[src/rtl/scc_pkg.sv]
// Shared SCC definitions: default bus widths, data burst limit and the
// memory response-owner encoding used by the instruction/data arbiter.
package scc_pkg;

   localparam int SCC_ADDR_W      = 32;
   localparam int SCC_DATA_W      = 32;
   localparam int SCC_MAX_D_BURST = 2;

   // Which requester owns the read data returning from memory this cycle.
   typedef enum logic [1:0] {
      IDLE    = 2'd0,
      RESP_IF = 2'd1,
      RESP_D  = 2'd2
   } owner_e;

endpackage

[src/rtl/mem_arbiter.sv]
// Fetch/data arbiter in front of a single-port memory with one cycle of read
// latency. Data accesses normally win a collision, but a fetch that is kept
// waiting gets the port after MAX_D_BURST consecutive data grants. Grants are
// combinational; only the response owner, the store flag and the burst count
// are registered, so the read data is steered one cycle after its grant.
module mem_arbiter
   import scc_pkg::*;
#(
   parameter int ADDR_W      = SCC_ADDR_W,
   parameter int DATA_W      = SCC_DATA_W,
   parameter int MAX_D_BURST = SCC_MAX_D_BURST
) (
   input  logic              clk,
   input  logic              reset,
   // fetch requester
   input  logic              if_req,
   input  logic [ADDR_W-1:0] if_addr,
   output logic              if_gnt,
   output logic              if_valid,
   output logic [DATA_W-1:0] if_rdata,
   // data requester
   input  logic              d_req,
   input  logic              d_we,
   input  logic [ADDR_W-1:0] d_addr,
   input  logic [DATA_W-1:0] d_wdata,
   output logic              d_gnt,
   output logic              d_valid,
   output logic [DATA_W-1:0] d_rdata,
   // memory port
   output logic              mem_en,
   output logic              mem_we,
   output logic [ADDR_W-1:0] mem_addr,
   output logic [DATA_W-1:0] mem_wdata,
   input  logic [DATA_W-1:0] mem_rdata
);

   // A zero burst limit still needs a one-bit counter (fetch then always wins).
   localparam int               CNT_W   = (MAX_D_BURST < 1) ? 1 : $clog2(MAX_D_BURST + 1);
   localparam logic [CNT_W-1:0] CNT_MAX = CNT_W'(MAX_D_BURST);

   owner_e           owner_q, owner_d;
   logic [CNT_W-1:0] burst_q, burst_d;
   logic             we_q, we_d;

   // Arbitration: data wins unless a waiting fetch has seen a full data burst.
   always_comb begin
      d_gnt  = 1'b0;
      if_gnt = 1'b0;
      if (!reset) begin
         d_gnt  = d_req && !(if_req && (burst_q == CNT_MAX));
         if_gnt = if_req && !d_gnt;
      end
   end

   // Memory port is driven straight from the granted requester, zero when idle.
   always_comb begin
      mem_en    = 1'b0;
      mem_we    = 1'b0;
      mem_addr  = '0;
      mem_wdata = '0;
      if (d_gnt) begin
         mem_en    = 1'b1;
         mem_we    = d_we;
         mem_addr  = d_addr;
         mem_wdata = d_wdata;
      end else if (if_gnt) begin
         mem_en    = 1'b1;
         mem_addr  = if_addr;
      end
   end

   // Next owner follows this cycle's grant; burst count tracks data grants a fetch has sat through.
   always_comb begin
      owner_d = IDLE;
      we_d    = 1'b0;
      burst_d = burst_q;
      if (if_gnt) begin
         owner_d = RESP_IF;
      end else if (d_gnt) begin
         owner_d = RESP_D;
         we_d    = d_we;
      end
      if (if_gnt || !if_req) begin
         burst_d = '0;
      end else if (d_gnt && (burst_q != CNT_MAX)) begin
         burst_d = burst_q + CNT_W'(1);
      end
   end

   // Response-owner state, store flag and burst counter.
   always_ff @(posedge clk) begin
      if (reset) begin
         owner_q <= IDLE;
         we_q    <= 1'b0;
         burst_q <= '0;
      end else begin
         owner_q <= owner_d;
         we_q    <= we_d;
         burst_q <= burst_d;
      end
   end

   // Steer returning data to its owner; reset masks a response still in flight.
   always_comb begin
      if_valid = !reset && (owner_q == RESP_IF);
      d_valid  = !reset && (owner_q == RESP_D);
      if_rdata = if_valid ? mem_rdata : '0;
      d_rdata  = (d_valid && !we_q) ? mem_rdata : '0;
   end

endmodule
[config.mk]
export PLATFORM = ihp-sg13g2
export DESIGN_NAME = mem_arbiter
export DESIGN_NICKNAME = d
export VERILOG_FILES = /design/src/rtl/scc_pkg.sv /design/src/rtl/mem_arbiter.sv
export SDC_FILE = /design/constraint.sdc
export NUM_CORES = 1
export LEC_CHECK = 0
export ABC_AREA = 1
export BUFFER_PORTS_ARGS = -buffer_cell sg13g2_buf_2
export CORE_UTILIZATION = 35
export CTS_CLUSTER_SIZE = 7
export DETAILED_ROUTE_END_ITERATION = 16
export GPL_TIMING_DRIVEN = 1
export PLACE_DENSITY = 0.95
export RECOVER_POWER = 50
export SLEW_MARGIN = 20
export SYNTH_ARGS = -nofsm -noshare
export SYNTH_HDL_FRONTEND = slang
export SYNTH_SLANG_ARGS = --single-unit
[constraint.sdc]
create_clock -name clk -period 1.5 [get_ports clk]
set_input_delay 0.3 -clock clk [delete_from_list [all_inputs] [get_ports clk]]
set_output_delay 0.3 -clock clk [all_outputs]
set_load 0.02 [all_outputs]
==> results of run 1 <==
## cells by family (layout without fill, tap and decap cells)
kind of cell	after synthesis	in the layout	share of synthesized area
xor gates and xnor gates	1	1	0.005348
DFF	5	5	0.09024
buffers and inverters	70	358	0.2172
and+or+nand+nor	206	206	0.6845
other	1	5	0.002674
## layout by cell type (no fill, tap or decap), drive strengths merged, types with 2 or more instances in the layout
master    n
buf     317
nor2     65
inv      41
nand3    36
nand2    35
nor2b    35
nand4    32
dfrbpq    5
tiehi     5
nor3      2
## metal layers
metal / track usage / share of wire / up-vias
Metal5: 0 / 0 / -
Metal4: 0 / 0.015 / 0
Metal3: 0.1707 / 0.42 / 50
Metal2: 0.3145 / 0.56 / 1194
Metal1: - / - / 1477
## timing repair
| item | in CTS | in global routing |
|---|---|---|
| setup buffers | 0 | 2 |
| setup endpoints to repair | 0 | 7 |
| hold endpoints to repair | 0 | 0 |
| resized for setup | 0 | 2 |
## how the worst min path moves through the flow
| stage | to | slack [ps] | startpoint | depth (start not counted) |
|---|---|---|---|---|
| 6_report | we_q$_SDFF_PP0_ | 300 | d_we | 2 |
| 3_3_place_gp | burst_q[0]$_SDFFE_PP0P_ | 270 | burst_q[1]$_SDFFE_PP0P_ | 1 |
| 3_5_place_dp | burst_q[0]$_SDFFE_PP0P_ | 300 | burst_q[1]$_SDFFE_PP0P_ | 1 |
| 4_1_cts | we_q$_SDFF_PP0_ | 300 | d_we | 2 |
| 5_1_grt | we_q$_SDFF_PP0_ | 310 | d_we | 2 |
| 2_1_floorplan | burst_q[0]$_SDFFE_PP0P_ | 260 | burst_q[1]$_SDFFE_PP0P_ | 1 |
## flip-flops by register name (all words and copies together), names as in the netlist
| signal | count |
|---|---|
| we_q | 1 |
| burst_q | 2 |
| owner_q | 2 |
## area by class of cell
cell class	count	area (um^2)
clock buffer	3	43.55
clock inverter	1	5.443
fill	432	2123
inverter	40	221.4
multi-input combinational	207	1876
sequential	5	244.9
tie	5	36.29
timing repair buffer	314	2714
## power breakdown
group	internal (mW)	total [mW]	switching [mW]
Combinational	0.219	0.455	0.235
Clock	0.0747	0.110	0.0347
Sequential	0.186	0.188	0.00169
Total	0.480	0.752	0.272
## through the flow
step	setup WS, ps	util	hold WS (ps)
finish	98.70	0.7078	299.0
global route	7.551	0.7078	305.2
CTS	81.71	0.7190	296.3
detailed placement	83.67	0.7123	299.6
global placement	88.36	0.7123	274.2
floorplan	291.9	-	257.3
==> results_dict.tcl, run 1 <==
set metrics [dict create \
    max_freq_ghz 0.7136 \
    crit_fanout 8 \
    finalInstanceArea_mm2 0.005142 \
    fin_setup_tns_ps 0 \
    num_vias 2721 \
    synth_common_cells "nor2_1 (65), inv_1 (38), nand3_1 (36), nand2_1 (34), nand4_1 (32)" \
    cts.sinks 5 \
    synth_cells 283 \
    cp-endpoint "d_rdata[26]" \
    dieHeight_um 123.1 \
    metal4_length_um 207 \
    r2r_cells 7 \
    crit_chain "buf_2 > nor3_2 > nand2b_1 > buf_1 > buf_1 > nor2_1 > buf_2" \
    path_clk_slew_ps 30 \
    timing.final.crit_share 0.9342 \
    nets 709 \
    wirelength_um 13790 \
    dp_cells 569 \
    total_power_mw 0.7516 \
    numCtsBuffers 3 \
    core-area_mm2 0.007265 \
    synth.distinct_cells 18 \
    synth-seq-cells 5 \
    hp-class "primary input to register" \
    startpoint_type "primary input" \
    cts_buffer_depth 2 \
    wl_metal3_um 5849 \
    dp_hpwl_um 12550 \
    r2r-end "owner_q[0]$_SDFF_PP0_" \
    synth_most_common_cell "nor2_1" \
    timing.rr.start "burst_q[1]$_SDFFE_PP0P_" \
    std_cell_rows 22 \
    p_leak_nw 166.1 \
    tightest_slew_ps 212.7 \
    finalMaxSlewViolations 0 \
    die-area_mm2 0.01515 \
    r2r_slack_ps 520 \
    drv_fanout 0 \
    crit_arrival_ps 1100 \
    postPlaceCellArea_mm2 0.005175 \
    initial_core_util 0.3736 \
    drt_first_pass_iters 4 \
    critPathCaptureType "primary output" \
    port_buffers 266 \
    num_antenna_cells 0 \
    viasPerCell 4.732 \
    critPathLaunch "reset" \
    synth_top_area_frac 0.1738 \
    wl_metal2_um 7730 \
    ios 267 \
    cp_top_family "buffers and inverters" \
    syn_area_mm2 0.002714 \
    drv_cap 0 \
    nWellTaps 0 \
    cts_hold_buf 0 \
    fp.dieW_um 123.1 \
    area_delta_synth_final_pct 89.44 \
    synth-seq-area-share 0.09024 \
    fin_skew_ps 1.539 \
    grt_max_degree 9 \
    dr.first_iter.drc_count 122 \
    antenna_found_initial 0 \
    wl_per_cell_um 23.98 \
    drive_above_1_share 0.4557 \
    clock_latency_ps 160 \
    instances_no_fill 575 \
    crit_type "primary input to primary output" \
    crit_buf_inv 4 \
    grt_pass1_vias 2645 \
    synth.top_cells.by_area "nor2_1 (17%), nor2b_2 (13%), nand4_1 (13%)" \
    synth_top_area_cell "nor2_1" \
    antenna_left 0 \
    worstPathRequired_ps 1200 \
    power.density_mw_per_mm2 146.2 \
    rsz0062_at_grt "no" \
    relSlewSlack 0.9152 \
    cts_tree "done" \
    ir_drop_mv 2.111 \
    syn_avg_cell_area_um2 9.591 \
    cts-root-buf "buf_4" \
    slowest_delay_ps 180 \
    drc 0 \
    grt_overflow 0 \
    grt_first_pass_wirelength_um 19770 \
    track_usage 0.1167 \
    cts-htree-levels 1 \
    yosys_warnings 1 \
    path_depth 7 \
    critPathSlowestCell "buf_1" \
    fin_crit_ps 1401 \
    final-hold-violation-count 0 \
    outcome "finished clean" \
    finalSetupViolCount 0 \
    gp_congestion 0.6698 \
    synth_ff_type "dfrbpq_1" \
]
Note: power is estimated with default switching activity, not from simulation.
==> run 2: changes to the inputs <==
--- a/config.mk
+++ b/config.mk
@@ -7,11 +7,12 @@
 export LEC_CHECK = 0
 export ABC_AREA = 1
 export BUFFER_PORTS_ARGS = -buffer_cell sg13g2_buf_2
+export CORE_MARGIN = 20
 export CORE_UTILIZATION = 35
 export CTS_CLUSTER_SIZE = 7
 export DETAILED_ROUTE_END_ITERATION = 16
 export GPL_TIMING_DRIVEN = 1
-export PLACE_DENSITY = 0.95
+export PLACE_DENSITY = 0.91
 export RECOVER_POWER = 50
 export SLEW_MARGIN = 20
 export SYNTH_ARGS = -nofsm -noshare
==> run 2 against run 1 <==
Register-to-register slack gained 80 ps. Setup slack lost 18 ps. Clock skew shrank 1.0 ps.
==> results_dict.tcl, run 2 (synthesis results as in run 1) <==
set metrics [dict create \
    r2r_cells 6 \
    dp_cells 570 \
    numCtsBuffers 3 \
    r2r_slack_ps 600 \
    gp_congestion 0.6696 \
    multiInputGateArea_mm2 0.001876 \
    std_cell_rows 22 \
    drt_first_pass_iters 4 \
    dr.first_iter.drc_count 147 \
    finalMaxSlewViolations 0 \
    fin_crit_ps 1419 \
    core-area_mm2 0.007305 \
    cts_buffer_depth 2 \
    ir_drop_mv 2.275 \
    dp_hpwl_um 13070 \
    final-hold-violation-count 0 \
    worstPathRequired_ps 1200 \
    drc 0 \
    wl_per_cell_um 24.57 \
    regArea_um2 244.9 \
    cts-root-buf "buf_4" \
    crit_arrival_ps 1120 \
    layout_commonest_cell "buf_2" \
    most-common-layout-cells "buf_2 (272), nor2_1 (65), buf_1 (41), inv_1 (39), nand3_1 (36)" \
    grt_first_pass_wirelength_um 19170 \
    wirelength_um 14200 \
    viasPerCell 4.742 \
    timing.rr.start "burst_q[0]$_SDFFE_PP0P_" \
    track_usage 0.1078 \
    finalSetupViolCount 0 \
    reg.largest.list "burst_q: 2 flops, owner_q: 2 flops, we_q: 1 flops" \
    startpoint_type "register" \
    whs_path_depth 1 \
    instances_no_fill 578 \
    ios 267 \
    tightest_slew_ps 190.3 \
    rsz0062_at_grt "yes" \
    grt_pass1_vias 2540 \
    crit_fanout 8 \
    hp-class "register to register" \
    antenna_left 0 \
    cts.sinks 5 \
    max_freq_ghz 0.7045 \
    min_to "burst_q[0]$_SDFFE_PP0P_" \
    critPathCaptureType "primary output" \
    outcome "finished clean" \
    antenna_found_initial 0 \
    port_buffers 266 \
    grt_overflow 0 \
    fin_skew_ps 0.5213 \
    die-area_mm2 0.01640 \
    r2r-end "owner_q[0]$_SDFF_PP0_" \
    hold_start "burst_q[1]$_SDFFE_PP0P_" \
    clock_latency_ps 150 \
    timing.final.crit_share 0.9463 \
    grt_max_degree 9 \
    total_power_mw 0.7598 \
    drive_above_1_share 0.5398 \
    nets 712 \
    relSlewSlack 0.9241 \
    drv_cap 0 \
    area_delta_synth_final_pct 93.78 \
    nWellTaps 0 \
    dieHeight_um 128.1 \
    p_leak_nw 168.9 \
    cts-htree-levels 1 \
    path_clk_slew_ps 30 \
    fp.dieW_um 128.1 \
    num_antenna_cells 0 \
    drv_fanout 0 \
    num_vias 2741 \
    initial_core_util 0.3716 \
    n_fill_cell 395 \
    power.density_mw_per_mm2 144.4 \
    crit_type "register to primary output" \
    fin_setup_tns_ps 0 \
    cts_tree "done" \
]
[run 2: cell types whose count changed in the layout (fill, tap and decap cells not counted), sizes merged]
cell,before,now
buf,317,320
[run 2: stage by stage]
| step | setup WS (ps) | util | hold slack (ps) | instance area [um^2] |
|---|---|---|---|---|
| 2_1_floorplan | 291.9 | - | 257.3 | 2743 |
| 3_3_place_gp | 121.6 | 0.7081 | 269.6 | 5173 |
| 3_5_place_dp | 48.96 | 0.7081 | 274.2 | 5173 |
| 4_1_cts | 36.28 | 0.7149 | 282.6 | 5222 |
| 5_1_grt | -12.21 | 0.7201 | 294.1 | 5260 |
| 6_report | 80.50 | 0.7201 | 281.4 | 5260 |
[run 2: worst max-delay path, stage by stage, from the launching register on]
cell      delay, ps
dfrbpq_1        200
inv_2            30
nand3_1         160
buf_1           120
nand3_1          50
buf_2           120
buf_4           150
nor2b_2          40
buf_2           100
[run 2: worst max-delay path by stage]
stage / start / end / slack [ps]
global route: burst_q[0]$_SDFFE_PP0P_ / mem_addr[17] / -10
floorplan: reset / d_rdata[10] / 290
detailed placement: if_req / mem_addr[10] / 50
global placement: if_req / mem_addr[15] / 120
finish: burst_q[0]$_SDFFE_PP0P_ / mem_wdata[14] / 80
CTS: burst_q[0]$_SDFFE_PP0P_ / mem_addr[10] / 40
[run 2: report_power, final]
group          internal, mW  switching [mW]  total [mW]
Clock                0.0746          0.0319       0.107
Combinational         0.230           0.236       0.466
Sequential            0.186         0.00146       0.187
Total                 0.491           0.269       0.760
[run 2: cell type report]
class | count | share of cell area
Inverter | 40 | 0.04208
Tie cell | 5 | 0.006899
Clock buffer | 3 | 0.008279
Clock inverter | 1 | 0.001035
Multi-Input combinational cell | 207 | 0.3567
Timing Repair Buffer | 317 | 0.5385
Sequential cell | 5 | 0.04657
[run 2: routing by layer]
| metal | part of all wire | global-route usage | vias up | wire, um |
|---|---|---|---|---|
| Metal1 | - | - | 1476 | - |
| Metal2 | 0.52 | 0.2756 | 1183 | 7385 |
| Metal3 | 0.44 | 0.1684 | 82 | 6290 |
| Metal4 | 0.037 | 0 | 0 | 524 |
| Metal5 | 0 | 0 | - | 0 |
[run 2: timing repair]
action,4_1_cts,5_1_grt
hold buffers,0,0
setup buffers,0,4
resized for setup,0,4
setup endpoints to repair,0,25
==> run 3: changes to the inputs <==
--- a/config.mk
+++ b/config.mk
@@ -6,7 +6,7 @@
 export NUM_CORES = 1
 export LEC_CHECK = 0
 export ABC_AREA = 1
-export BUFFER_PORTS_ARGS = -buffer_cell sg13g2_buf_2
+export BUFFER_PORTS_ARGS = -buffer_cell sg13g2_buf_4
 export CORE_MARGIN = 20
 export CORE_UTILIZATION = 35
 export CTS_CLUSTER_SIZE = 7
==> run 3 against run 2 <==
Maximum frequency fell by 3.1%. Final cell count down 0.35%. Setup slack worse by 46 ps. Cell area increased by 28%. Count of clock-buffer cells in the layout unchanged. Non-clock buffer count down 2. Die area stayed put. Sequential share of layout area fell by 0.99 points. Power rose by 20%.
==> results_dict.tcl, run 3 (synthesis results as in run 1) <==
set metrics [dict create \
    outcome "finished clean" \
    cts_hold_buf 0 \
    wirelength_um 16600 \
    power.density_mw_per_mm2 135.6 \
    drv_fanout 0 \
    crit_arrival_ps 1170 \
    drive_above_1_share 0.5503 \
    drt_first_pass_iters 4 \
    crit_buf_inv 5 \
    fin_crit_ps 1465 \
    regArea_um2 246.8 \
    finalMaxSlewViolations 0 \
    whs_path_depth 1 \
    clock_latency_ps 160 \
    fin_setup_tns_ps 0 \
    nets 710 \
    cts-root-buf "buf_4" \
    fin_skew_ps 0.8814 \
    p_leak_nw 139.5 \
    crit_top_cell "buf_4" \
    viasPerCell 4.967 \
    crit_type "register to primary output" \
    track_usage 0.1319 \
    timing.final.crit_share 0.9769 \
    finalSetupViolCount 0 \
    relSlewSlack 0.9043 \
    std_cell_rows 22 \
    crit_fanout 8 \
    crit_chain "inv_2 > nand3_1 > buf_4 > buf_1 > buf_4 > nand4_1 > nand2_2 > buf_4" \
    grt_pass1_vias 2768 \
    path_depth 8 \
    r2r_cells 7 \
    antenna_found_initial 0 \
    drc 0 \
    multiInputGateArea_mm2 0.001880 \
    port_buffers 266 \
    slowest_delay_ps 200 \
    dp_hpwl_um 15190 \
    initial_core_util 0.3716 \
    antenna_left 0 \
    startpoint_type "register" \
    critPathSlowestCell "dfrbpq_2" \
    die-area_mm2 0.01640 \
    tightest_slew_ps 240.0 \
    finalInstanceArea_mm2 0.006733 \
    grt_overflow 0 \
    path_clk_slew_ps 30 \
    worstPathRequired_ps 1200 \
    area_delta_synth_final_pct 148.1 \
    final-hold-violation-count 0 \
    cts_buffer_depth 2 \
    cp_top_family "buffers and inverters" \
    grt_first_pass_wirelength_um 22740 \
    nWellTaps 0 \
    layout_commonest_cell "buf_4" \
    whs_ps 276.5 \
    most-common-layout-cells "buf_4 (272), nor2_1 (65), inv_1 (39), nand3_1 (36), buf_1 (36)" \
    cts_tree "done" \
    dr.first_iter.drc_count 237 \
    fp.dieW_um 128.1 \
    reg.largest.list "burst_q: 2 flops, owner_q: 2 flops, we_q: 1 flops" \
    num_antenna_cells 0 \
    wl_per_cell_um 28.82 \
    num_vias 2861 \
    cts.sinks 5 \
    drv_cap 0 \
    numCtsBuffers 3 \
    grt_max_degree 9 \
    cts-htree-levels 1 \
    ios 267 \
    gp_congestion 0.6881 \
    ir_drop_mv 4.047 \
    critPathCaptureType "primary output" \
    n_fill_cell 205 \
    max_freq_ghz 0.6825 \
    rsz0062_at_grt "yes" \
    core-area_mm2 0.007305 \
    hp-class "register to register" \
    postPlaceCellArea_mm2 0.006637 \
    dieHeight_um 128.1 \
]
run 3: cell count changes in the layout (fill, tap and decap cells not counted), sizes merged:
cell	change
buf	-2
run 3: timing repair:
action                                  in CTS  in global routing
endpoints found under the setup margin      10                 37
endpoints found under the hold margin        0                  0
resized for setup                            2                  4
setup buffers                                2                  3
pin swaps                                    1                  4
run 3: report_power, final:
| group | internal [mW] | switching [mW] |
|---|---|---|
| clock | 0.0748 | 0.0378 |
| combinational | 0.357 | 0.255 |
| sequential | 0.186 | 0.00157 |
| total | 0.618 | 0.295 |
run 3: final timing paths:
kind / from / slack, ps / end
worst min register to register: burst_q[0]$_SDFFE_PP0P_ / 280 / burst_q[0]$_SDFFE_PP0P_
worst min-delay path: burst_q[0]$_SDFFE_PP0P_ / 280 / burst_q[0]$_SDFFE_PP0P_
worst max register to register: burst_q[0]$_SDFFE_PP0P_ / 550 / we_q$_SDFF_PP0_
worst max-delay path: burst_q[0]$_SDFFE_PP0P_ / 30 / mem_addr[21]
run 3: area by class of cell:
type / count / share of cell area
sequential: 5 / 0.03665
multi-input combinational: 207 / 0.2792
inverter: 40 / 0.03288
timing repair buffer: 315 / 0.6386
tie: 5 / 0.005389
clock buffer: 3 / 0.006467
clock inverter: 1 / 0.0008084
run 3: metrics by stage:
step	cells	worst slack (ps)	utilization	power, mW
after global routing	576	-3.082	0.9218	0.9548
after floorplan	287	291.9	-	0.4246
after CTS	575	14.21	0.9178	0.9093
after global placement	569	98.55	0.9086	0.7760
after detailed placement	569	-15.95	0.9086	0.7944
final	576	34.72	0.9218	0.9129
run 3: per-layer routing:
layer   vias to the layer above  share of wire  GRT usage  wire [um]
Metal5                        -              0          0          0
Metal4                        0          0.036   0.008149        594
Metal3                       80           0.44     0.1983       7271
Metal2                     1312           0.53     0.3393       8735
Metal1                     1469              -          -          -
